Note: the PDK is modified. The flow below ran on ASAP7 with modified .lib files, in which the cells' delays, pin capacitances and power were randomly rescaled. The results are therefore not those of the original ASAP7. The other PDK files (.lef, .gds, wire RC) are unchanged.

### src/rtl/branch_counter_pkg.sv
// branch_counter_pkg
// Shared sizing constants for the per-thread branch loop counter. The
// condition predicate and the thread-number stage import the same values,
// so every stage agrees on the word and thread-id widths.
package branch_counter_pkg;

  localparam int DEFAULT_WORD_WIDTH        = 36;
  localparam int DEFAULT_THREAD_COUNT      = 8;
  localparam int DEFAULT_THREAD_ADDR_WIDTH = 3;

endpackage

### src/rtl/branch_counter_entry.sv
// branch_counter_entry
// One thread's loop counter: a count register and a reload register.
// Ports:
//   clock, reset_n - rising-edge clock, asynchronous active-low reset
//   load           - take load_data into both count and reload
//   load_data      - new reload value
//   step           - decrement the count, reloading it when already zero
//   running        - combinational: count is nonzero
module branch_counter_entry
  import branch_counter_pkg::*;
#(
  parameter int WORD_WIDTH = DEFAULT_WORD_WIDTH
) (
  input  logic                  clock,
  input  logic                  reset_n,
  input  logic                  load,
  input  logic [WORD_WIDTH-1:0] load_data,
  input  logic                  step,
  output logic                  running
);

  logic [WORD_WIDTH-1:0] count_q;
  logic [WORD_WIDTH-1:0] reload_q;

  assign running = (count_q != '0);

  // Load has priority over step; the top also masks step on a same-thread
  // write, so this ordering is only a second line of defence.
  always_ff @(posedge clock or negedge reset_n) begin
    if (!reset_n) begin
      count_q  <= '0;
      reload_q <= '0;
    end else if (load) begin
      count_q  <= load_data;
      reload_q <= load_data;
    end else if (step) begin
      // Stepping at zero rearms the loop instead of wrapping.
      if (running) count_q <= count_q - 1'b1;
      else         count_q <= reload_q;
    end
  end

endmodule

### src/rtl/branch_counter.sv
// branch_counter
// Per-thread loop counters feeding the B-group counter input of the
// branch condition predicate.
// Ports:
//   clock, reset_n   - rising-edge clock, asynchronous active-low reset
//   current_thread   - thread examined this cycle
//   decrement        - step current_thread's counter
//   write_enable     - software load of write_thread's counter
//   write_thread     - target thread of the load
//   write_data       - value loaded into both reload and count
//   counter_running  - registered: examined count was nonzero
//   counter_thread   - registered: thread that counter_running refers to
//
// Timing contract: current_thread/decrement/write_* are sampled on a rising
// edge; counter_running and counter_thread present the result of that
// sample after the same edge, reflecting the count as it stood before the
// edge's own update. There is no back-pressure; every cycle is a sample.
module branch_counter
  import branch_counter_pkg::*;
#(
  parameter int WORD_WIDTH        = DEFAULT_WORD_WIDTH,
  parameter int THREAD_COUNT      = DEFAULT_THREAD_COUNT,
  parameter int THREAD_ADDR_WIDTH = DEFAULT_THREAD_ADDR_WIDTH
) (
  input  logic                         clock,
  input  logic                         reset_n,
  input  logic [THREAD_ADDR_WIDTH-1:0] current_thread,
  input  logic                         decrement,
  input  logic                         write_enable,
  input  logic [THREAD_ADDR_WIDTH-1:0] write_thread,
  input  logic [WORD_WIDTH-1:0]        write_data,
  output logic                         counter_running,
  output logic [THREAD_ADDR_WIDTH-1:0] counter_thread
);

  localparam logic [THREAD_ADDR_WIDTH:0] THREAD_LIMIT =
    THREAD_COUNT[THREAD_ADDR_WIDTH:0];

  logic [THREAD_COUNT-1:0] entry_running;
  logic                    current_valid;
  logic                    selected_running;

  for (genvar i = 0; i < THREAD_COUNT; i++) begin : g_entry
    logic load;
    logic step;

    // A write to this thread discards a coinciding decrement.
    assign load = write_enable && (write_thread == THREAD_ADDR_WIDTH'(i));
    assign step = decrement && (current_thread == THREAD_ADDR_WIDTH'(i)) && !load;

    branch_counter_entry #(
      .WORD_WIDTH (WORD_WIDTH)
    ) u_entry (
      .clock     (clock),
      .reset_n   (reset_n),
      .load      (load),
      .load_data (write_data),
      .step      (step),
      .running   (entry_running[i])
    );
  end

  // Thread ids past THREAD_COUNT have no entry and read as not-running.
  assign current_valid = ({1'b0, current_thread} < THREAD_LIMIT);

  always_comb begin
    selected_running = 1'b0;
    if (current_valid) selected_running = entry_running[current_thread];
  end

  always_ff @(posedge clock or negedge reset_n) begin
    if (!reset_n) begin
      counter_running <= 1'b0;
      counter_thread  <= '0;
    end else begin
      counter_running <= selected_running;
      counter_thread  <= current_thread;
    end
  end

endmodule
### config.mk
export PLATFORM = asap7
export DESIGN_NAME = branch_counter
export DESIGN_NICKNAME = d
export VERILOG_FILES = /design/src/rtl/branch_counter_pkg.sv /design/src/rtl/branch_counter_entry.sv /design/src/rtl/branch_counter.sv
export SDC_FILE = /design/constraint.sdc
export NUM_CORES = 1
export LEC_CHECK = 0
export ABC_AREA = 1
export BUFFER_PORTS_ARGS = -buffer_cell BUFx2_ASAP7_75t_R
export CORE_MARGIN = 0.5
export CORE_UTILIZATION = 25
export CORNER = WC
export CTS_CLUSTER_DIAMETER = 30
export DETAILED_ROUTE_END_ITERATION = 16
export PLACE_DENSITY_LB_ADDON = 0.25
export SETUP_SLACK_MARGIN = 2.0
export SLEW_MARGIN = 20
export SYNTH_ARGS = -nofsm -noshare
export SYNTH_HDL_FRONTEND = slang
export SYNTH_SLANG_ARGS = --single-unit
export WC_NLDM_LIB_FILES = /design/modified/asap7sc7p5t_AO_RVT_SS_nldm_211120.lib /design/modified/asap7sc7p5t_INVBUF_RVT_SS_nldm_220122.lib /design/modified/asap7sc7p5t_OA_RVT_SS_nldm_211120.lib /design/modified/asap7sc7p5t_SIMPLE_RVT_SS_nldm_211120.lib /design/modified/asap7sc7p5t_SEQ_RVT_SS_nldm_220123.lib
### constraint.sdc
# times in ps, capacitances in fF
create_clock -name clock -period 387 [get_ports clock]
set_clock_uncertainty 10 [all_clocks]
set_input_delay 19.35 -clock clock [delete_from_list [all_inputs] [get_ports clock]]
set_output_delay 19.35 -clock clock [all_outputs]
set_load 2 [all_outputs]
### asap7_excerpts/config.mk
# Excerpt of asap7/config.mk
# A value set with ?= is a default, which the design's own settings replace.
export DONT_USE_CELLS          = *x1p*_ASAP7* *xp*_ASAP7*
export DONT_USE_CELLS          += SDF* ICG*
export IO_PLACER_H             ?= M4
export IO_PLACER_V             ?= M5
export PLACE_DENSITY ?= 0.60
export MIN_ROUTING_LAYER       ?= M2
export MIN_CLK_ROUTING_LAYER   ?= M4
export MAX_ROUTING_LAYER       ?= M7
### asap7_excerpts/tech.lef
# Excerpt of asap7/lef/asap7_tech_1x_201209.lef
LAYER M2
  TYPE ROUTING ;
  DIRECTION HORIZONTAL ;
  WIDTH 0.018 ;
  PITCH 0.045 0.036 ;
END M2
LAYER M3
  TYPE ROUTING ;
  DIRECTION VERTICAL ;
  PITCH 0.036 ;
  WIDTH 0.018 ;
END M3
LAYER M4
  TYPE ROUTING ;
  DIRECTION HORIZONTAL ;
  PITCH 0.048 ;
  WIDTH 0.024 ;
END M4
LAYER M5
  TYPE ROUTING ;
  DIRECTION VERTICAL ;
  PITCH 0.048 ;
  WIDTH 0.024 ;
END M5
LAYER M6
  TYPE ROUTING ;
  DIRECTION HORIZONTAL ;
  PITCH 0.064 ;
  WIDTH 0.032 ;
END M6
LAYER M7
  TYPE ROUTING ;
  DIRECTION VERTICAL ;
  PITCH 0.064 ;
  WIDTH 0.032 ;
  TYPE ROUTING ;
  DIRECTION VERTICAL ;
END M7
# Excerpt of asap7/lef/asap7sc7p5t_28_R_1x_220121a.lef
SITE asap7sc7p5t
  CLASS CORE ;
  SIZE 0.054 BY 0.270 ;
END asap7sc7p5t
### asap7_excerpts/setRC.tcl
# Excerpt of asap7/setRC.tcl
# Resistance in kohm and capacitance in fF, per um of wire. Final timing uses extracted values instead.
set_layer_rc -layer M2 -resistance 4.62311E-02 -capacitance 1.84542E-01
set_layer_rc -layer M3 -resistance 3.63251E-02 -capacitance 1.53955E-01
set_layer_rc -layer M4 -resistance 2.03083E-02 -capacitance 1.89434E-01
set_layer_rc -layer M5 -resistance 1.93005E-02 -capacitance 1.71593E-01
set_layer_rc -layer M6 -resistance 1.18619E-02 -capacitance 1.76146E-01
set_layer_rc -layer M7 -resistance 1.25311E-02 -capacitance 1.47030E-01
set_wire_rc -signal -resistance 3.23151E-02 -capacitance 1.73323E-01
set_wire_rc -clock -resistance 5.13971E-02 -capacitance 1.44549E-01
### asap7_excerpts/modified/cells.lib
/* modified .lib (not the original values) */
/* Excerpt of the modified library that the flow read. It holds, for a selection of cell families,
   the type with the most instances after synthesis (run 1). Some cells of the worst setup path
   after synthesis (run 1) are included. Some of that path's arcs have their delay table, with only
   the index points near the path's slews and loads. Of an arc's conditions, only those that set its
   delay on the path are kept. The other tables are samples, cut to their first index points. Units
   and nominal conditions, the same in each file, are given once. Everything else is left out. */
/* /design/modified/asap7sc7p5t_AO_RVT_SS_nldm_211120.lib (modified) */
library (asap7sc7p5t_AO_RVT_SS_nldm_211120) {
  delay_model : table_lookup;
  capacitive_load_unit (1,ff);
  leakage_power_unit : "1pW";
  time_unit : "1ps";
  voltage_unit : "1V";
  input_threshold_pct_fall : 50;
  input_threshold_pct_rise : 50;
  nom_voltage : 0.63;
  output_threshold_pct_fall : 50;
  output_threshold_pct_rise : 50;
  slew_lower_threshold_pct_fall : 10;
  slew_lower_threshold_pct_rise : 10;
  slew_upper_threshold_pct_fall : 90;
  slew_upper_threshold_pct_rise : 90;
  lu_table_template (delay_template_7x7_x1) {
    variable_1 : input_net_transition;
    variable_2 : total_output_net_capacitance;
  }
  cell (AO21x1_ASAP7_75t_R) {
    area : 0.08748;
    leakage_power () {
      value : 1005.21;
    }
    pin (Y) {
      direction : output;
      function : "(A1 * A2) + (B)";
    }
    pin (A1) {
      direction : input;
      capacitance : 0.653423;
    }
    pin (A2) {
      direction : input;
      capacitance : 0.67088;
    }
    pin (B) {
      direction : input;
      capacitance : 0.672009;
    }
  }
  cell (AOI22x1_ASAP7_75t_R) {
    area : 0.1458;
    pin (Y) {
      direction : output;
      function : "(!A1 * !B1) + (!A1 * !B2) + (!A2 * !B1) + (!A2 * !B2)";
      timing () {
        related_pin : "B2";
        timing_sense : negative_unate;
        timing_type : combinational;
        when : "(!A1 * A2 * B1)";
        cell_rise (delay_template_7x7_x1) {
          index_1 ("10, 20, 40");
          index_2 ("0.72, 1.44");
          values ( \
            "11.9728, 14.9643", \
            "13.525, 16.5337", \
            "16.2137, 19.5413" \
          );
        }
      }
    }
    pin (A1) {
      direction : input;
      capacitance : 1.25432;
    }
    pin (A2) {
      direction : input;
      capacitance : 1.42505;
    }
    pin (B1) {
      direction : input;
      capacitance : 1.14443;
    }
    pin (B2) {
      direction : input;
      capacitance : 1.3187;
    }
  }
}
/* /design/modified/asap7sc7p5t_INVBUF_RVT_SS_nldm_220122.lib (modified) */
library (asap7sc7p5t_INVBUF_RVT_SS_nldm_211120) {
  lu_table_template (delay_template_7x7_x1) {
    variable_1 : input_net_transition;
    variable_2 : total_output_net_capacitance;
  }
  cell (BUFx12f_ASAP7_75t_R) {
    area : 0.26244;
    pin (Y) {
      direction : output;
      function : "A";
      timing () {
        related_pin : "A";
        timing_sense : positive_unate;
        timing_type : combinational;
        cell_rise (delay_template_7x7_x1) {
          index_1 ("5, 10, 20");
          index_2 ("5.76, 11.52, 23.04");
          values ( \
            "13.3876, 15.9076, 20.3496", \
            "14.6054, 17.1261, 21.5655", \
            "16.9334, 19.4378, 23.8924" \
          );
        }
      }
    }
    pin (A) {
      direction : input;
      capacitance : 2.69798;
    }
  }
  cell (BUFx2_ASAP7_75t_R) {
    area : 0.0729;
    leakage_power () {
      value : 1320.13;
    }
    pin (Y) {
      direction : output;
      function : "A";
    }
    pin (A) {
      direction : input;
      capacitance : 0.62806;
    }
  }
  cell (INVx1_ASAP7_75t_R) {
    area : 0.04374;
    leakage_power () {
      value : 572.798;
    }
    pin (Y) {
      direction : output;
      function : "!A";
      timing () {
        related_pin : "A";
        timing_sense : negative_unate;
        timing_type : combinational;
        cell_fall (delay_template_7x7_x1) {
          index_1 ("40, 80, 160");
          index_2 ("0.72, 1.44");
          values ( \
            "9.52034, 12.4728", \
            "12.839, 17.0951", \
            "17.374, 23.251" \
          );
        }
      }
    }
    pin (A) {
      direction : input;
      capacitance : 0.491951;
    }
  }
}
/* /design/modified/asap7sc7p5t_OA_RVT_SS_nldm_211120.lib (modified) */
library (asap7sc7p5t_OA_RVT_SS_nldm_211120) {
  lu_table_template (delay_template_7x7_x1) {
    variable_1 : input_net_transition;
    variable_2 : total_output_net_capacitance;
  }
  power_lut_template (power_template_7x7_x1) {
    variable_1 : input_transition_time;
    variable_2 : total_output_net_capacitance;
  }
  cell (OAI21x1_ASAP7_75t_R) {
    area : 0.11664;
    leakage_power () {
      value : 1985.58;
    }
    pin (Y) {
      direction : output;
      function : "(!A1 * !A2) + (!B)";
      timing () {
        related_pin : "A1";
        timing_sense : negative_unate;
        timing_type : combinational;
        cell_rise (delay_template_7x7_x1) {
          index_1 ("5, 10");
          index_2 ("0.72, 1.44, 2.88");
          values ( \
            "11.7874, 15.4349, 22.6177", \
            "12.8879, 16.518, 23.7525" \
          );
        }
      }
      internal_power () {
        related_pin : "B";
        when : "(!A1 * A2)";
        rise_power (power_template_7x7_x1) {
          index_1 ("5, 10, 20");
          index_2 ("0.72, 1.44, 2.88");
          values ( \
            "0.226472, 0.229306, 0.231792", \
            "0.222447, 0.225274, 0.229283", \
            "0.217018, 0.220827, 0.223499" \
          );
        }
      }
    }
    pin (A1) {
      direction : input;
      capacitance : 1.17219;
    }
    pin (A2) {
      direction : input;
      capacitance : 0.996778;
    }
    pin (B) {
      direction : input;
      capacitance : 1.33102;
    }
  }
}
/* /design/modified/asap7sc7p5t_SIMPLE_RVT_SS_nldm_211120.lib (modified) */
library (asap7sc7p5t_SIMPLE_RVT_SS_nldm_211120) {
  lu_table_template (delay_template_7x7_x1) {
    variable_1 : input_net_transition;
    variable_2 : total_output_net_capacitance;
  }
  power_lut_template (power_template_7x7_x1) {
    variable_1 : input_transition_time;
    variable_2 : total_output_net_capacitance;
  }
  cell (AND2x2_ASAP7_75t_R) {
    area : 0.08748;
    leakage_power () {
      value : 1309.91;
    }
    pin (Y) {
      direction : output;
      function : "(A * B)";
      timing () {
        related_pin : "A";
        timing_sense : positive_unate;
        timing_type : combinational;
        cell_rise (delay_template_7x7_x1) {
          index_1 ("5, 10");
          index_2 ("1.44, 2.88");
          values ( \
            "23.7985, 28.5704", \
            "24.9978, 29.7673" \
          );
        }
      }
    }
    pin (A) {
      direction : input;
      capacitance : 0.398271;
    }
    pin (B) {
      direction : input;
      capacitance : 0.436445;
    }
  }
  cell (NAND2x1_ASAP7_75t_R) {
    area : 0.08748;
    leakage_power () {
      value : 764.925;
    }
    pin (Y) {
      direction : output;
      function : "(!A) + (!B)";
      timing () {
        related_pin : "A";
        timing_sense : negative_unate;
        timing_type : combinational;
        cell_rise (delay_template_7x7_x1) {
          index_1 ("5, 10");
          index_2 ("0.72, 1.44, 2.88");
          values ( \
            "13.1337, 17.2982, 25.4518", \
            "14.5763, 18.7766, 26.964" \
          );
        }
      }
      internal_power () {
        related_pin : "B";
        rise_power (power_template_7x7_x1) {
          index_1 ("5, 10");
          index_2 ("0.72, 1.44");
          values ( \
            "0.126964, 0.130935", \
            "0.121749, 0.126722" \
          );
        }
      }
    }
    pin (A) {
      direction : input;
      capacitance : 0.897152;
    }
    pin (B) {
      direction : input;
      capacitance : 0.896711;
    }
  }
  cell (NOR2x1_ASAP7_75t_R) {
    area : 0.08748;
    leakage_power () {
      value : 1352.53;
    }
    pin (Y) {
      direction : output;
      function : "(!A * !B)";
      timing () {
        related_pin : "A";
        timing_sense : negative_unate;
        timing_type : combinational;
        cell_rise (delay_template_7x7_x1) {
          index_1 ("5, 10");
          index_2 ("0.72, 1.44");
          values ( \
            "10.598, 14.132", \
            "11.8384, 15.3987" \
          );
        }
      }
    }
    pin (A) {
      direction : input;
      capacitance : 1.20346;
    }
    pin (B) {
      direction : input;
      capacitance : 1.22324;
    }
  }
  cell (OR2x2_ASAP7_75t_R) {
    area : 0.08748;
    pin (Y) {
      direction : output;
      function : "(A) + (B)";
      timing () {
        related_pin : "B";
        timing_sense : positive_unate;
        timing_type : combinational;
        cell_fall (delay_template_7x7_x1) {
          index_1 ("10, 20, 40");
          index_2 ("1.44, 2.88");
          values ( \
            "17.9858, 20.5968", \
            "19.3974, 22.0146", \
            "22.5181, 25.1146" \
          );
        }
      }
    }
    pin (A) {
      direction : input;
      capacitance : 0.55818;
    }
    pin (B) {
      direction : input;
      capacitance : 0.574449;
    }
  }
  cell (OR3x1_ASAP7_75t_R) {
    area : 0.08748;
    leakage_power () {
      value : 973.409;
    }
    pin (Y) {
      direction : output;
      function : "(A) + (B) + (C)";
    }
    pin (A) {
      direction : input;
      capacitance : 0.648031;
    }
    pin (B) {
      direction : input;
      capacitance : 0.602866;
    }
    pin (C) {
      direction : input;
      capacitance : 0.60348;
    }
  }
  cell (TIEHIx1_ASAP7_75t_R) {
    area : 0.04374;
    leakage_power () {
      value : 1.09466;
    }
    pin (H) {
      direction : output;
      function : "1";
    }
  }
  cell (XOR2x2_ASAP7_75t_R) {
    area : 0.16038;
    leakage_power () {
      value : 2402.82;
    }
    pin (Y) {
      direction : output;
      function : "(A * !B) + (!A * B)";
      timing () {
        related_pin : "A";
        timing_sense : positive_unate;
        timing_type : combinational;
        when : "!B";
        cell_rise (delay_template_7x7_x1) {
          index_1 ("5, 10, 20");
          index_2 ("1.44, 2.88");
          values ( \
            "19.7619, 23.4146", \
            "20.6333, 24.2782", \
            "22.1344, 25.7791" \
          );
        }
      }
    }
    pin (A) {
      direction : input;
      capacitance : 0.779475;
    }
    pin (B) {
      direction : input;
      capacitance : 0.829064;
    }
  }
}
/* /design/modified/asap7sc7p5t_SEQ_RVT_SS_nldm_220123.lib (modified) */
library (asap7sc7p5t_SEQ_RVT_SS_nldm_220123) {
  lu_table_template (delay_template_7x7) {
    variable_1 : input_net_transition;
    variable_2 : total_output_net_capacitance;
  }
  power_lut_template (passive_power_template_7x1) {
    variable_1 : input_transition_time;
  }
  cell (DFFASRHQNx1_ASAP7_75t_R) {
    area : 0.37908;
    leakage_power () {
      value : 2883.16;
    }
    pin (QN) {
      direction : output;
      function : "IQN";
      timing () {
        related_pin : "CLK";
        timing_sense : non_unate;
        timing_type : rising_edge;
        cell_rise (delay_template_7x7) {
          index_1 ("5, 10");
          index_2 ("2.88, 5.76");
          values ( \
            "91.2029, 112.179", \
            "92.9446, 113.92" \
          );
        }
      }
    }
    pin (CLK) {
      direction : input;
      capacitance : 0.551157;
      internal_power () {
        when : "(!D * !RESETN * !SETN * !QN)";
        rise_power (passive_power_template_7x1) {
          index_1 ("5, 10");
          values ( \
            "0.233495, 0.231766" \
          );
        }
      }
    }
    pin (D) {
      direction : input;
      capacitance : 0.67032;
    }
    pin (RESETN) {
      direction : input;
      capacitance : 0.894112;
    }
    pin (SETN) {
      direction : input;
      capacitance : 1.30354;
    }
    ff (IQN,IQNN) {
      clear : "!SETN";
      clocked_on : "CLK";
      next_state : "!D";
      preset : "!RESETN";
    }
  }
}
The following results are with the modified .lib, not the original.
; Word-level counts from Yosys, hierarchy flattened
; Index checks and enable logic that the tools add are counted.
[classes]
bitwise = 0
magnitude_cmp = 1
n_shift = 0
add_sub_neg = 8
n_reduce_logical = 50
muxes = 26
n_eq_ne = 14
n_mul = 0
div = 0
[ops]
columns = operator, n
row1 = 2-to-1 mux 36 bit, 24
row2 = nonzero test 36 bit, 8
row3 = subtractor 36 x 1 -> 36 bit (second input constant), 8
row4 = equality test 3 bit (second input constant), 8
row5 = logical AND 1 bit, 24
row6 = nonzero test 2 bit, 8
row7 = equality test 3 x 2 -> 1 bit (second input constant), 4
row8 = logical NOT 1 bit, 8
row9 = equality test 3 x 1 -> 1 bit (second input constant), 2
row10 = logical NOT 3 bit, 2
row11 = < comparator 3 x 4 -> 1 bit (second input constant), 1
row12 = binary-select mux 1 bit (select 3 bit), 1
row13 = 2-to-1 mux 1 bit, 1
[totals]
wordCells = 117
input_bits = 46
latchBits = 0
n_memories = 0
mem_bits_ro = 0
ram_bits = 0
ff_bits = 580
output_inout_bits = 4

; Logic depth before layout (Yosys ltp)
; Gate-level depths: netlist (run 1).
[depth]
depth_word = 6
ltp_mapped = 13
mapped_depth_nobuf = 12

; Cells and area by module
; Synthesis (run 1) repeated with hierarchy kept, for this count alone.
[unflattened]
cells_unflattened = 4424
hier_area_um2 = 562.817
[by_module_without_submodules]
columns = mod, n_inst, seq_area_each_um2, cells_per_inst, area_each_um2
row1 = branch_counter_entry, 8, 27.294, 544, 69.430
row2 = branch_counter, 1, 1.516, 72, 7.377

; Worst setup path after synthesis (run 1)
; OpenSTA, ideal clock, no wires.
[synth_path]
path_kind = register to register
startpoint = register g_entry[3].u_entry.count_q[0]
endpoint = register g_entry[3].u_entry.count_q[23]
setup_ps = 34.5
path_buffers = 4
setup_slack_ps = 14.9
required_ps = 342.5
t_arrival_ps = 327.6
path_stages_with_launch = 13
period_less_slack_ps = 372.1
path_cell_list = DFFASRHQNx1 INVx1 OR4x2 OR2x6 OR2x2 BUFx6f OR4x1 BUFx6f INVx4 BUFx12f BUFx12f AOI21x1 AOI22x1
[synth_via]
elab_chain_len = 4
word_cells_on_any_way = 5
classes_between = add/sub (1) / mux (3) / reduce/logical (1)
[synth_rtl]
columns = element, line_no
row1 = start: declaration, branch_counter_entry.sv:22  ; logic [WORD_WIDTH-1:0] count_q;
row2 = start signal: assignment, branch_counter_entry.sv:34  ; count_q <= load_data;
row3 = start signal: assignment, branch_counter_entry.sv:38  ; if (running) count_q <= count_q - 1'b1;
row4 = start signal: assignment, branch_counter_entry.sv:39  ; else count_q <= reload_q;
row5 = subtractor 36 x 1 -> 36 bit or nonzero test 36 bit (tied branches), "branch_counter_entry.sv:38, branch_counter_entry.sv:25"
row6 = 2-to-1 mux 36 bit *, branch_counter_entry.sv:38
row7 = 2-to-1 mux 36 bit *, branch_counter_entry.sv:36  ; end else if (step) begin
row8 = 2-to-1 mux 36 bit *, branch_counter_entry.sv:33  ; end else if (load) begin
; Mark *: on every way between the ends. The rest lies on a longest branch, timed or not. The select of a mux whose other input is x is not followed.
; A chain may end at the register's enable or synchronous reset.

; Worst setup path in the final report (run 1)
[layout_path]
startpoint = register g_entry[5].u_entry.count_q[1]
endpoint = register g_entry[5].u_entry.count_q[21]
[layout_via]
elab_chain_len = 4
word_cells_on_any_way = 5
classes_between = add/sub (1) / mux (3) / reduce/logical (1)
[layout_rtl]
columns = element, line_no
row1 = start: declaration, branch_counter_entry.sv:22
row2 = start signal: assignment, branch_counter_entry.sv:34
row3 = start signal: assignment, branch_counter_entry.sv:38
row4 = start signal: assignment, branch_counter_entry.sv:39
row5 = subtractor 36 x 1 -> 36 bit or nonzero test 36 bit (tied branches), "branch_counter_entry.sv:38, branch_counter_entry.sv:25"
row6 = 2-to-1 mux 36 bit *, branch_counter_entry.sv:38
row7 = 2-to-1 mux 36 bit *, branch_counter_entry.sv:36
row8 = 2-to-1 mux 36 bit *, branch_counter_entry.sv:33
; Marked as above.

; Use of the excerpt's cells after synthesis (run 1)
[synth_cell_usage]
columns = cell, n, total_area_um2
row1 = NAND2x1, 598, 52.313
row2 = DFFASRHQNx1, 580, 219.866
row3 = INVx1, 566, 24.757
row4 = OAI21x1, 367, 42.807
row5 = OR3x1, 325, 28.431
row6 = AO21x1, 303, 26.506
row7 = BUFx2, 141, 10.279
row8 = NOR2x1, 133, 11.635
row9 = XOR2x2, 110, 17.642
row10 = OR2x2, 103, 9.010
row11 = AND2x2, 57, 4.986
row12 = AOI22x1, 17, 2.479
row13 = BUFx12f, 10, 2.624
row14 = TIEHIx1, 1, 0.044
row15 = other types (24), 657, 74.431
row16 = total, 3968, 527.811

; Cell delays on the worst setup path before layout (run 1)
; OpenSTA, ideal clock, no wires.
[synth_launch]
path_kind = register to register
launch_clock_arrival_ps = 0.0
[synth_arcs]
columns = cell, pins, edge_in_out, input_slew_ps, fanout, load_fF, arc_delay_ps, t_out_ps
row1 = DFFASRHQNx1, CLK -> QN, rise -> rise, 0.0, 5, 3.84, 96.5, 96.5
row2 = INVx1, A -> Y, rise -> fall, 70.6, 2, 1.30, 15.2, 111.7
row3 = OR4x2, A -> Y, fall -> fall, 16.0, 8, 5.69, 42.0, 153.8
row4 = OR2x6, A -> Y, fall -> fall, 25.2, 7, 4.73, 23.5, 177.2
row5 = OR2x2, B -> Y, fall -> fall, 10.7, 1, 1.39, 18.0, 195.2
row6 = BUFx6f, A -> Y, fall -> fall, 8.7, 10, 7.95, 19.4, 214.6
row7 = OR4x1, A -> Y, fall -> fall, 13.2, 1, 1.39, 28.5, 243.1
row8 = BUFx6f, A -> Y, fall -> fall, 14.7, 10, 9.03, 21.4, 264.6
row9 = INVx4, A -> Y, fall -> rise, 14.3, 2, 3.87, 7.5, 272.1
row10 = BUFx12f, A -> Y, rise -> rise, 9.5, 10, 8.63, 15.7, 287.9
row11 = BUFx12f, A -> Y, rise -> rise, 11.2, 10, 11.24, 17.3, 305.1
row12 = AOI21x1, A2 -> Y, rise -> fall, 13.2, 1, 1.32, 9.9, 315.0
row13 = AOI22x1, B2 -> Y, fall -> rise, 15.1, 1, 0.67, 12.6, 327.6
[synth_path_end]
t_arrival_ps = 327.6
required_ps = 342.5
setup_slack_ps = 14.9

The following results are with the modified .lib, not the original.
==> results of run 1 <==
[power by group]
| part | switching (W) | internal (W) | leakage (nW) | total, W |
|---|---|---|---|---|
| clock | 0.000643 | 0.000711 | 282 | 0.00135 |
| sequential | 0.000302 | 0.00184 | 991 | 0.00215 |
| combinational | 0.000926 | 0.000718 | 3130 | 0.00165 |
| total | 0.00187 | 0.00327 | 4400 | 0.00515 |
[layout make-up]
cell class / count / area [µm²] / area share
clock buffer: 41 / 16.1 / 0.0269
clock inverter: 22 / 3.02 / 0.00506
inverter: 594 / 26.6 / 0.0447
multi-input combinational: 2608 / 265 / 0.443
sequential: 580 / 220 / 0.369
tap: 426 / 12.4 / 0.0208
tie: 580 / 25.4 / 0.0425
timing repair buffer: 340 / 28.6 / 0.0480
[synthesized netlist by cell type, drive strengths merged]
| master | number | share of area |
|---|---|---|
| NAND2 | 605 | 0.10 |
| OAI21 | 367 | 0.081 |
| AOI21 | 269 | 0.059 |
| AO21 | 314 | 0.052 |
| OR3 | 326 | 0.054 |
| OA31 | 1 | 0.00041 |
| BUF | 185 | 0.032 |
| TIEHI | 1 | 0.000083 |
| XOR2 | 110 | 0.033 |
| OR5 | 4 | 0.00088 |
| AOI211 | 15 | 0.0050 |
| INV | 594 | 0.050 |
| XNOR2 | 26 | 0.0079 |
| NOR2 | 140 | 0.024 |
| AND3 | 7 | 0.0012 |
| AOI22 | 17 | 0.0047 |
| AOI221 | 4 | 0.0015 |
| OR4 | 67 | 0.013 |
| DFFASRHQN | 580 | 0.42 |
| OR2 | 107 | 0.018 |
| AO22 | 2 | 0.00050 |
| OA21 | 170 | 0.033 |
| AND2 | 57 | 0.0094 |
[repair_timing]
item / CTS / global route
hold buffers: 62 / 0
setup buffers: 0 / 2
endpoints found under the hold margin: 294 / 0
setup endpoints to repair: 0 / 16
[through the flow]
| step | total power [W] | util | hold WS (ps) | instance area [µm²] | setup slack (ps) |
|---|---|---|---|---|---|
| 2_1_floorplan | 0.00351 | - | -17.2 | 553 | 14.9 |
| 3_3_place_gp | 0.00379 | 0.272 | 20.5 | 573 | 16.3 |
| 3_5_place_dp | 0.00380 | 0.272 | 18.5 | 573 | 9.96 |
| 4_1_cts | 0.00517 | 0.283 | 0.335 | 596 | 2.74 |
| 5_1_grt | 0.00533 | 0.283 | 5.25 | 597 | 3.64 |
| 6_report | 0.00515 | 0.283 | 5.77 | 597 | 15.2 |
[worst max path at each step]
stage / startpoint / cells after the start / slack, ps / to
after floorplan: g_entry[3].u_entry.count_q[0] / 12 / 15 / g_entry[3].u_entry.count_q[23]
after global placement: g_entry[5].u_entry.count_q[0] / 11 / 16 / g_entry[5].u_entry.count_q[15]
after detailed placement: g_entry[5].u_entry.count_q[0] / 11 / 10 / g_entry[5].u_entry.count_q[15]
after CTS: g_entry[5].u_entry.count_q[0] / 11 / 3 / g_entry[5].u_entry.count_q[15]
after global routing: g_entry[5].u_entry.count_q[1] / 10 / 4 / g_entry[5].u_entry.count_q[21]
final: g_entry[5].u_entry.count_q[1] / 10 / 15 / g_entry[5].u_entry.count_q[21]
[tightest hold or removal path, cell delays in order]
cell	delay [ps]
BUFx2	35
NAND2x1	29
INVx1	8
AO21x1	17
[sequential cells by signal, summed over array words and instances, names as in the netlist]
register and count:
counter_running 1, g_entry.u_entry.count_q 288, counter_thread 3, g_entry.u_entry.reload_q 288
[logic make-up after synthesis]
group | after synthesis | synth area share
buffers and inverters | 779 | 0.0822
AO/OA/AOI/OAI | 1159 | 0.238
flip-flops | 580 | 0.417
other | 1 | 0.0000829
AND/OR/NAND/NOR | 1313 | 0.222
XOR/XNOR | 136 | 0.0413
[layer usage]
metal,share of wire,routed length [µm],track usage,vias to the layer above
M1,-,-,-,13800
M2,0.45,6470,0.208,22700
M3,0.47,6820,0.152,1638
M4,0.075,1090,0.0119,90
M5,0.0094,136,0.00708,0
M6,0,0,0,0
M7,0,0,0,-
==> results.yml, run 1 <==
setup_path:
  cpMaxStageDelayCell: "DFFASRHQNx1"
  cp_max_fo: 15
  reg2regPathDepth: 10
  max_stage_delay_ps: 101
  r2r-start: "g_entry[5].u_entry.count_q[1]"
  path_buf_inv: 2
  path_common_cell: "OR2x2"
  crit_type: "reg -> reg"
  arrival_ps: 405
  startpoint_type: "flop"
  path_cells: "NAND2x2, OR2x2, OR2x2, OR2x2, OR2x2, OR3x2, INVx4, BUFx4f, OR3x1, AOI22x1"
  end_kind: "flop"
  cp.required_ps: 420
  r2r_end: "g_entry[5].u_entry.count_q[21]"
  rrSetupSlack_ps: 15
  cp_top_family: "simple AND/OR/NAND/NOR gates"
pwr:
  vdd_drop_max_mv: 3.30
  power_leakage_nw: 4400
  power_density_mw_per_mm2: 8630
timing:
  rsz0062_at_grt: "no"
  tightest_slew_ps: 225
  finalSetupViolCount: 0
  report.final.slew_viol_count: 0
  fmax_mhz: 2690
  hold_viol_final: 0
  period_minus_slack_ps: 372
  maxSlewHeadroom: 0.296
  setup_tns_ps: 0
  finalCritPeriodShare: 0.961
cells_and_area:
  fill_cells: 9789
  final_common_cell: "NAND2x1"
  layout-drive-gt1-share: 0.195
  diodes: 0
  final_nets: 4785
  area_growth_syn_to_layout_pct: 13.0
  final_cell_mix: "NAND2x1, DFFASRHQNx1, TIEHIx1"
  instances_no_fill: 5191
yosys:
  netlist_instances: 3968
  yosysSeqAreaShare: 0.417
  syn_area_per_cell_um2: 0.133
  syn_area_um2: 528
  synth.distinct_cells: 38
  yosys_warnings: 1
  synth-seq-cells: 580
grt:
  grt_first_pass_wirelength_um: 21000
  grt_usage: 0.0777
  grt.overflow.total: 0
  grt_start_max_net_pins: 86
  grt_pass1_vias: 33000
run:
  drv_cap: 0
floorplan:
  die-area_mm2: 0.00220
  floorplan.rows: 170
  ios: 50
  coreArea_mm2: 0.00211
  initial_core_util: 0.251
  die_h_um: 46.9
  die-width_um: 46.9
clock_tree:
  cts_buffers: 35
  cts.sinks: 580
  cts_max_path_buffers: 3
  insertion_delay_ps: 79
  clockRootBuffer: "BUFx16f"
  cts.clk_slew.worst_paths_ps: 18
  htreeDepth: 2
  cts_tree: "done"
min_path:
  hp-class: "in -> reg"
  hold_start: "write_data[2]"
  hold_end: "g_entry[1].u_entry.reload_q[2]"
  whs_path_depth: 4
place:
  hpwl_um: 9720
  gp_congestion: 0.558
  port_buffers: 49
  dp_cells: 5064
route:
  viasPerCell: 7.36
  drtAntennaViolNets: 0
  first_iter_violations: 670
  routed_wl_um: 14500
  routedWlPerCell_um: 2.80
  remaining_drc_errors: 0
  vias: 38200
  drtPass1Iterations: 4
status:
  outcome: "finished, final reports clean"
(Power assumes the default switching activity.)
==> inputs of run 2 (changes only) <==
--- a/config.mk
+++ b/config.mk
@@ -5,7 +5,7 @@
 export SDC_FILE = /design/constraint.sdc
 export NUM_CORES = 1
 export LEC_CHECK = 0
-export ABC_AREA = 1
+export ABC_AREA = 0
 export BUFFER_PORTS_ARGS = -buffer_cell BUFx2_ASAP7_75t_R
 export CORE_MARGIN = 0.5
 export CORE_UTILIZATION = 25
The following results are with the modified .lib, not the original.
==> run 2 against run 1 <==
  * Worst setup slack lost 15 ps
  * Largest cell class unchanged
  * Critical path type unchanged
  * Final cell count fell by 2.4%
  * Die area down 4.8%
  * Sequential power down 10%
  * First-iteration DRC count up 43%
  * Wire length increased by 12%
  * Clock-buffer cell count rose by 2
  * Sequential share of layout area decreased by 0.76 points
  * Critical path depth shrank 3
==> results.yml, run 2 <==
yosys:
  syn_area_per_cell_um2: 0.143
  synth_area_leader_cell: "DFFASRHQNx1"
  yosysMostFrequentCell: "DFFASRHQNx1"
  synth.area.top_cells: "DFFASRHQNx1, AO21x1, XNOR2x2"
  synth.distinct_cells: 41
  netlist_instances: 3508
  yosys_warnings: 1
  synth_top_flop_cell: "DFFASRHQNx1"
  synth_commonest_cells: "DFFASRHQNx1, INVx1, AO21x1"
  synthArstFlopShare: 1.00
  synth_top_area_frac: 0.438
  synth-seq-cells: 580
  yosysSeqAreaShare: 0.438
  syn_area_um2: 502
timing:
  timing.hold.ws_ps: 6.41
  maxSlewHeadroom: 0.142
  finalSetupViolCount: 0
  period_minus_slack_ps: 387
  hold_viol_final: 0
  tightest_slew_ps: 275
  report.final.slew_viol_count: 0
  rsz0062_at_grt: "yes"
  finalCritPeriodShare: 1.00
  fmax_mhz: 2580
floorplan:
  die-width_um: 45.8
  die-area_mm2: 0.00210
  die_h_um: 45.8
  floorplan.rows: 165
  initial_core_util: 0.252
  coreArea_mm2: 0.00199
  ios: 50
setup_path:
  startpoint_type: "flop"
  cp_max_fo: 4
  reg2regPathDepth: 7
  end_kind: "flop"
  cp_top_family: "simple AND/OR/NAND/NOR gates"
  rrSetupSlack_ps: 0.1
  arrival_ps: 424
  r2r-start: "g_entry[0].u_entry.count_q[8]"
  r2r_end: "g_entry[0].u_entry.count_q[25]"
  path_common_cell: "AND4x2"
  cpMaxStageDelayCell: "DFFASRHQNx1"
  max_stage_delay_ps: 84
  path_buf_inv: 1
  cp_num_cells: 7
  path_cells: "AND4x2, AND4x1, AND4x2, BUFx3, AO21x1, OA21x2, OA22x2"
  crit_type: "reg -> reg"
  cp.required_ps: 425
route:
  routed_wl_um: 16300
  remaining_drc_errors: 0
  routed-wl-m3_um: 7950
  drtAntennaViolNets: 0
  routedWlPerCell_um: 3.21
  first_iter_violations: 958
  drtPass1Iterations: 6
  vias: 40800
  viasPerCell: 8.06
  wl_m2_um: 6830
  dr_wl_m4_um: 1270
place:
  placed_cell_area_um2: 572
  dp_cells: 4824
  gp_congestion: 0.576
  port_buffers: 49
  hpwl_um: 10600
pwr:
  pwr-share-clk: 0.289
  power_leakage_nw: 4680
  vdd_drop_max_mv: 3.24
  p_sw_frac: 0.330
  seqPwrFrac: 0.413
  power_density_mw_per_mm2: 7670
  switching_power_w: 0.00154
  p_int_w: 0.00313
  power.total_w: 0.00467
  power_frac_comb: 0.298
grt:
  grt_usage: 0.0900
  grt_first_pass_wirelength_um: 22800
  grt_pass1_vias: 34000
  grt.overflow.total: 0
  grt_start_max_net_pins: 69
min_path:
  hp-class: "in -> reg"
  hold_end: "g_entry[3].u_entry.reload_q[27]"
  whs_path_depth: 3
  hold_start: "write_data[27]"
clock_tree:
  cts_buffers: 36
  clockRootBuffer: "BUFx16f"
  cts.clk_slew.worst_paths_ps: 17
  insertion_delay_ps: 79
  cts.sinks: 580
  cts_tree: "done"
  cts_max_path_buffers: 3
  htreeDepth: 2
cells_and_area:
  instances_no_fill: 5066
  largestRegisters: "g_entry.u_entry.count_q: 288 flops, g_entry.u_entry.reload_q: 288 flops, counter_thread: 3 flops"
  layout-drive-gt1-share: 0.342
  final_util: 0.306
  diodes: 0
  area_growth_syn_to_layout_pct: 21.4
  final_nets: 4675
  fill_cells: 9171
  final_common_cell: "BUFx2"
  post-route-cell-area_um2: 609
  final_cell_mix: "BUFx2, DFFASRHQNx1, TIEHIx1"
status:
  outcome: "finished, final reports clean"
run:
  drv_cap: 0
run 2: cells by family (layout without fill, tap and decap cells):
group | Yosys count | after routing | synth area share
xor+xnor | 151 | 151 | 0.0483
other cells | 1 | 580 | 0.0000872
compound gates | 1057 | 1057 | 0.240
flops | 580 | 580 | 0.438
buf+inv | 619 | 1184 | 0.0677
simple gates | 1100 | 1101 | 0.206
run 2: final cells by class:
type,count,area (µm²),share of cell area
Clock inverter,19,2.51,0.00412
Timing Repair Buffer,734,59.7,0.0980
Sequential cell,580,220,0.361
Multi-Input combinational cell,2309,256,0.421
Clock buffer,43,16.3,0.0268
Tie cell,580,25.4,0.0416
Tap cell,413,12.0,0.0198
Inverter,388,17.0,0.0280
run 2: repair_timing:
action                                  CTS  global route
resized for setup                        26            69
gates cloned                              1             1
pin swaps                                28            60
endpoints found under the hold margin   672             0
hold buffers                            102             0
setup buffers                            26            50
endpoints found under the setup margin   81           156
run 2: power by group through the flow:
stage	logic, W	clock network, W	registers [W]
2_1_floorplan	0.000916	0	0.00200
3_5_place_dp	0.00132	0	0.00195
5_1_grt	0.00146	0.00141	0.00195
6_report	0.00140	0.00135	0.00193
3_3_place_gp	0.00132	0	0.00195
4_1_cts	0.00136	0.00136	0.00193
run 2: per-layer routing:
metal,track usage,vias up,part of all wire
M1,-,14100,-
M2,0.231,24400,0.42
M3,0.184,2156,0.49
M4,0.0130,143,0.078
M5,0.00928,0,0.013
M6,0,0,0
M7,0,-,0
run 2: how the worst max path moves through the flow:
stage / from / endpoint / slack (ps)
4_1_cts: g_entry[3].u_entry.count_q[0] / g_entry[3].u_entry.count_q[13] / -4
3_3_place_gp: g_entry[3].u_entry.count_q[3] / g_entry[3].u_entry.count_q[13] / -15
6_report: g_entry[0].u_entry.count_q[8] / g_entry[0].u_entry.count_q[25] / 0.1
3_5_place_dp: g_entry[3].u_entry.count_q[4] / g_entry[3].u_entry.count_q[28] / -19
5_1_grt: g_entry[3].u_entry.count_q[0] / g_entry[3].u_entry.count_q[20] / -8
2_1_floorplan: g_entry[3].u_entry.count_q[0] / g_entry[3].u_entry.count_q[13] / -41
run 2: metrics by stage:
step	setup slack, ps	TNS (ps)
after global placement	-14.9	-97.1
after floorplan	-41.0	-956
after CTS	-4.31	-7.62
after detailed placement	-18.6	-163
after global routing	-8.07	-69.8
final	0.111	0
run 2: worst min-delay path, cell delays in order:
cell and delay [ps]:
BUFx2 16, BUFx2 42, AO21x1 32
==> inputs of run 3 (changes only) <==
--- a/config.mk
+++ b/config.mk
@@ -6,12 +6,13 @@
 export NUM_CORES = 1
 export LEC_CHECK = 0
 export ABC_AREA = 0
-export BUFFER_PORTS_ARGS = -buffer_cell BUFx2_ASAP7_75t_R
+export CORE_ASPECT_RATIO = 1.4
 export CORE_MARGIN = 0.5
 export CORE_UTILIZATION = 25
 export CORNER = WC
 export CTS_CLUSTER_DIAMETER = 30
 export DETAILED_ROUTE_END_ITERATION = 16
+export DONT_BUFFER_PORTS = 1
 export PLACE_DENSITY_LB_ADDON = 0.25
 export SETUP_SLACK_MARGIN = 2.0
 export SLEW_MARGIN = 20
The following results are with the modified .lib, not the original.
==> run 3 against run 2 <==
  * The run now ends with setup timing unresolved
  * Combinational power barely moved
  * Worst hold slack got worse by 3.9 ps
  * First-iteration DRC count is 3.8% higher
  * Power is 2.0% lower
  * Flip-flop and latch count stayed put
  * Worst setup slack lost 11 ps
  * Register-to-register slack lost 11 ps
  * Critical path type unchanged
  * Largest power group unchanged
==> results.yml, run 3 (synthesized netlist as in run 2, its figures left out) <==
status:
  outcome: "finished, violations left"
  violations: "setup timing"
cells_and_area:
  final_cell_mix: "BUFx2, DFFASRHQNx1, TIEHIx1"
  fill_cells: 9278
  area_growth_syn_to_layout_pct: 22.6
  final_common_cell: "BUFx2"
  layout-drive-gt1-share: 0.346
  diodes: 0
  instances_no_fill: 5161
  final_nets: 4692
  largestRegisters: "g_entry.u_entry.count_q: 288 flops, g_entry.u_entry.reload_q: 288 flops, counter_thread: 3 flops"
setup_path:
  cp_max_fo: 4
  rrSetupSlack_ps: -11
  cp-startpoint: "g_entry[0].u_entry.count_q[0]"
  crit_type: "reg -> reg"
  startpoint_type: "flop"
  max_stage_delay_ps: 97
  r2r-start: "g_entry[0].u_entry.count_q[0]"
  arrival_ps: 461
  cpMaxStageDelayCell: "DFFASRHQNx1"
  path_cells: "BUFx3, AND4x2, AND4x1, AND5x1, XNOR2x2, OA211x2, AO221x1"
  end_kind: "flop"
  cp.required_ps: 450
place:
  dp_cells: 4831
  pre_cts_ws_ps: -10.8
  port_buffers: 0
  hpwl_um: 10300
  gp_congestion: 0.571
clock_tree:
  clockRootBuffer: "BUFx16f"
  cts_max_path_buffers: 3
  cts_tree: "done"
  htreeDepth: 1
  cts.clk_slew.worst_paths_ps: 27
  insertion_delay_ps: 87
  cts.sinks: 580
  cts_buffers: 30
pwr:
  seqPwrFrac: 0.421
  power_leakage_nw: 4720
  vdd_drop_max_mv: 4.77
  power_frac_comb: 0.309
  p_int_w: 0.00304
  p_sw_frac: 0.335
  power_density_mw_per_mm2: 7440
  pwr-share-clk: 0.270
  switching_power_w: 0.00153
grt:
  grt_usage: 0.0927
  grt_start_max_net_pins: 158
  grt.overflow.total: 0
  grt_pass1_vias: 34500
  grt_first_pass_wirelength_um: 23500
route:
  first_iter_violations: 994
  vias: 40700
  remaining_drc_errors: 0
  drtPass1Iterations: 4
  routed-wl-m3_um: 9160
  routedWlPerCell_um: 3.27
  drtAntennaViolNets: 0
  viasPerCell: 7.89
  routed_wl_um: 16900
  dr_wl_m4_um: 1220
  wl_m2_um: 6170
floorplan:
  coreArea_mm2: 0.00200
  die-width_um: 38.9
  initial_core_util: 0.251
  die_h_um: 54.0
  ios: 50
  floorplan.rows: 196
  die-area_mm2: 0.00210
min_path:
  hp-class: "in -> reg"
  hold_start: "write_data[11]"
timing:
  hold_viol_final: 0
  setup_slack_ps: -11.1
  fmax_mhz: 2510
  finalCritPeriodShare: 1.03
  report.final.slew_viol_count: 0
  tightest_slew_ps: 279
  rsz0062_at_grt: "yes"
  maxSlewHeadroom: 0.127
  finalSetupViolCount: 21
  period_minus_slack_ps: 398
run:
  drv_cap: 0
[run 3: cell types whose count changed in the layout (fill, tap and decap cells not counted), sizes merged]
cell | before | now
CKINVDC | 4 | 7
INV | 403 | 398
NAND3 | 11 | 10
BUF | 777 | 797
[run 3: worst max-delay path, delay by kind of cell, from the launching register on]
kind | cells | cell delay [ps]
AO/OA/AOI/OAI | 2 | 69
flip-flops | 1 | 97
XOR/XNOR | 1 | 32
AND/OR/NAND/NOR | 3 | 149
buffers and inverters | 1 | 24
[run 3: worst paths after layout]
path | to | cells past startpoint
worst max-delay path | g_entry[0].u_entry.count_q[28] | 7
worst min-delay path | g_entry[4].u_entry.count_q[11] | 3
worst max register to register | g_entry[0].u_entry.count_q[28] | 7
worst min register to register | g_entry[7].u_entry.reload_q[21] | 1
max in group asynchronous | g_entry[4].u_entry.count_q[21] | 12
min in group asynchronous | counter_thread[0] | 8
[run 3: cell type report]
| cell class | instances | area, µm² | area share |
|---|---|---|---|
| tie cells | 580 | 25.4 | 0.0412 |
| multi-input cells | 2308 | 257 | 0.417 |
| clock buffers | 39 | 14.1 | 0.0230 |
| inverters | 388 | 17.0 | 0.0277 |
| clock inverters | 17 | 3.15 | 0.00512 |
| flip-flops and latches | 580 | 220 | 0.357 |
| repair buffers | 758 | 64.8 | 0.105 |
| well taps | 491 | 14.3 | 0.0233 |
[run 3: power groups by stage]
stage | Clock, W | Combinational [W] | Sequential (W)
finish | 0.00124 | 0.00142 | 0.00193
global route | 0.00129 | 0.00148 | 0.00194
detailed placement | 0 | 0.00126 | 0.00195
floorplan | 0 | 0.000916 | 0.00200
CTS | 0.00125 | 0.00138 | 0.00193
global placement | 0 | 0.00125 | 0.00195
[run 3: what timing repair did]
| item | CTS | global route |
|---|---|---|
| hold endpoints to repair | 774 | 2 |
| gates cloned | 0 | 6 |
| setup buffers | 25 | 45 |
| pin swaps | 49 | 86 |
| hold buffers | 193 | 2 |
| setup endpoints to repair | 151 | 257 |
[run 3: per-stage QoR]
step	TNS, ps	total power, W	hold WS, ps	instance area, µm²	util
floorplan	-956	0.00292	-17.2	532	-
global placement	-206	0.00321	-17.0	569	0.284
detailed placement	-377	0.00321	-16.9	569	0.284
CTS	-32.3	0.00456	0.365	604	0.302
global route	-241	0.00472	2.34	615	0.308
finish	-69.2	0.00458	2.51	615	0.308
[run 3: layer usage]
layer / share of wire / up-vias / GRT usage
M7: 0 / - / 0
M6: 0 / 0 / 0
M5: 0.019 / 0 / 0.0134
M4: 0.072 / 145 / 0.0105
M3: 0.54 / 2044 / 0.213
M2: 0.37 / 24400 / 0.209
M1: - / 14200 / -
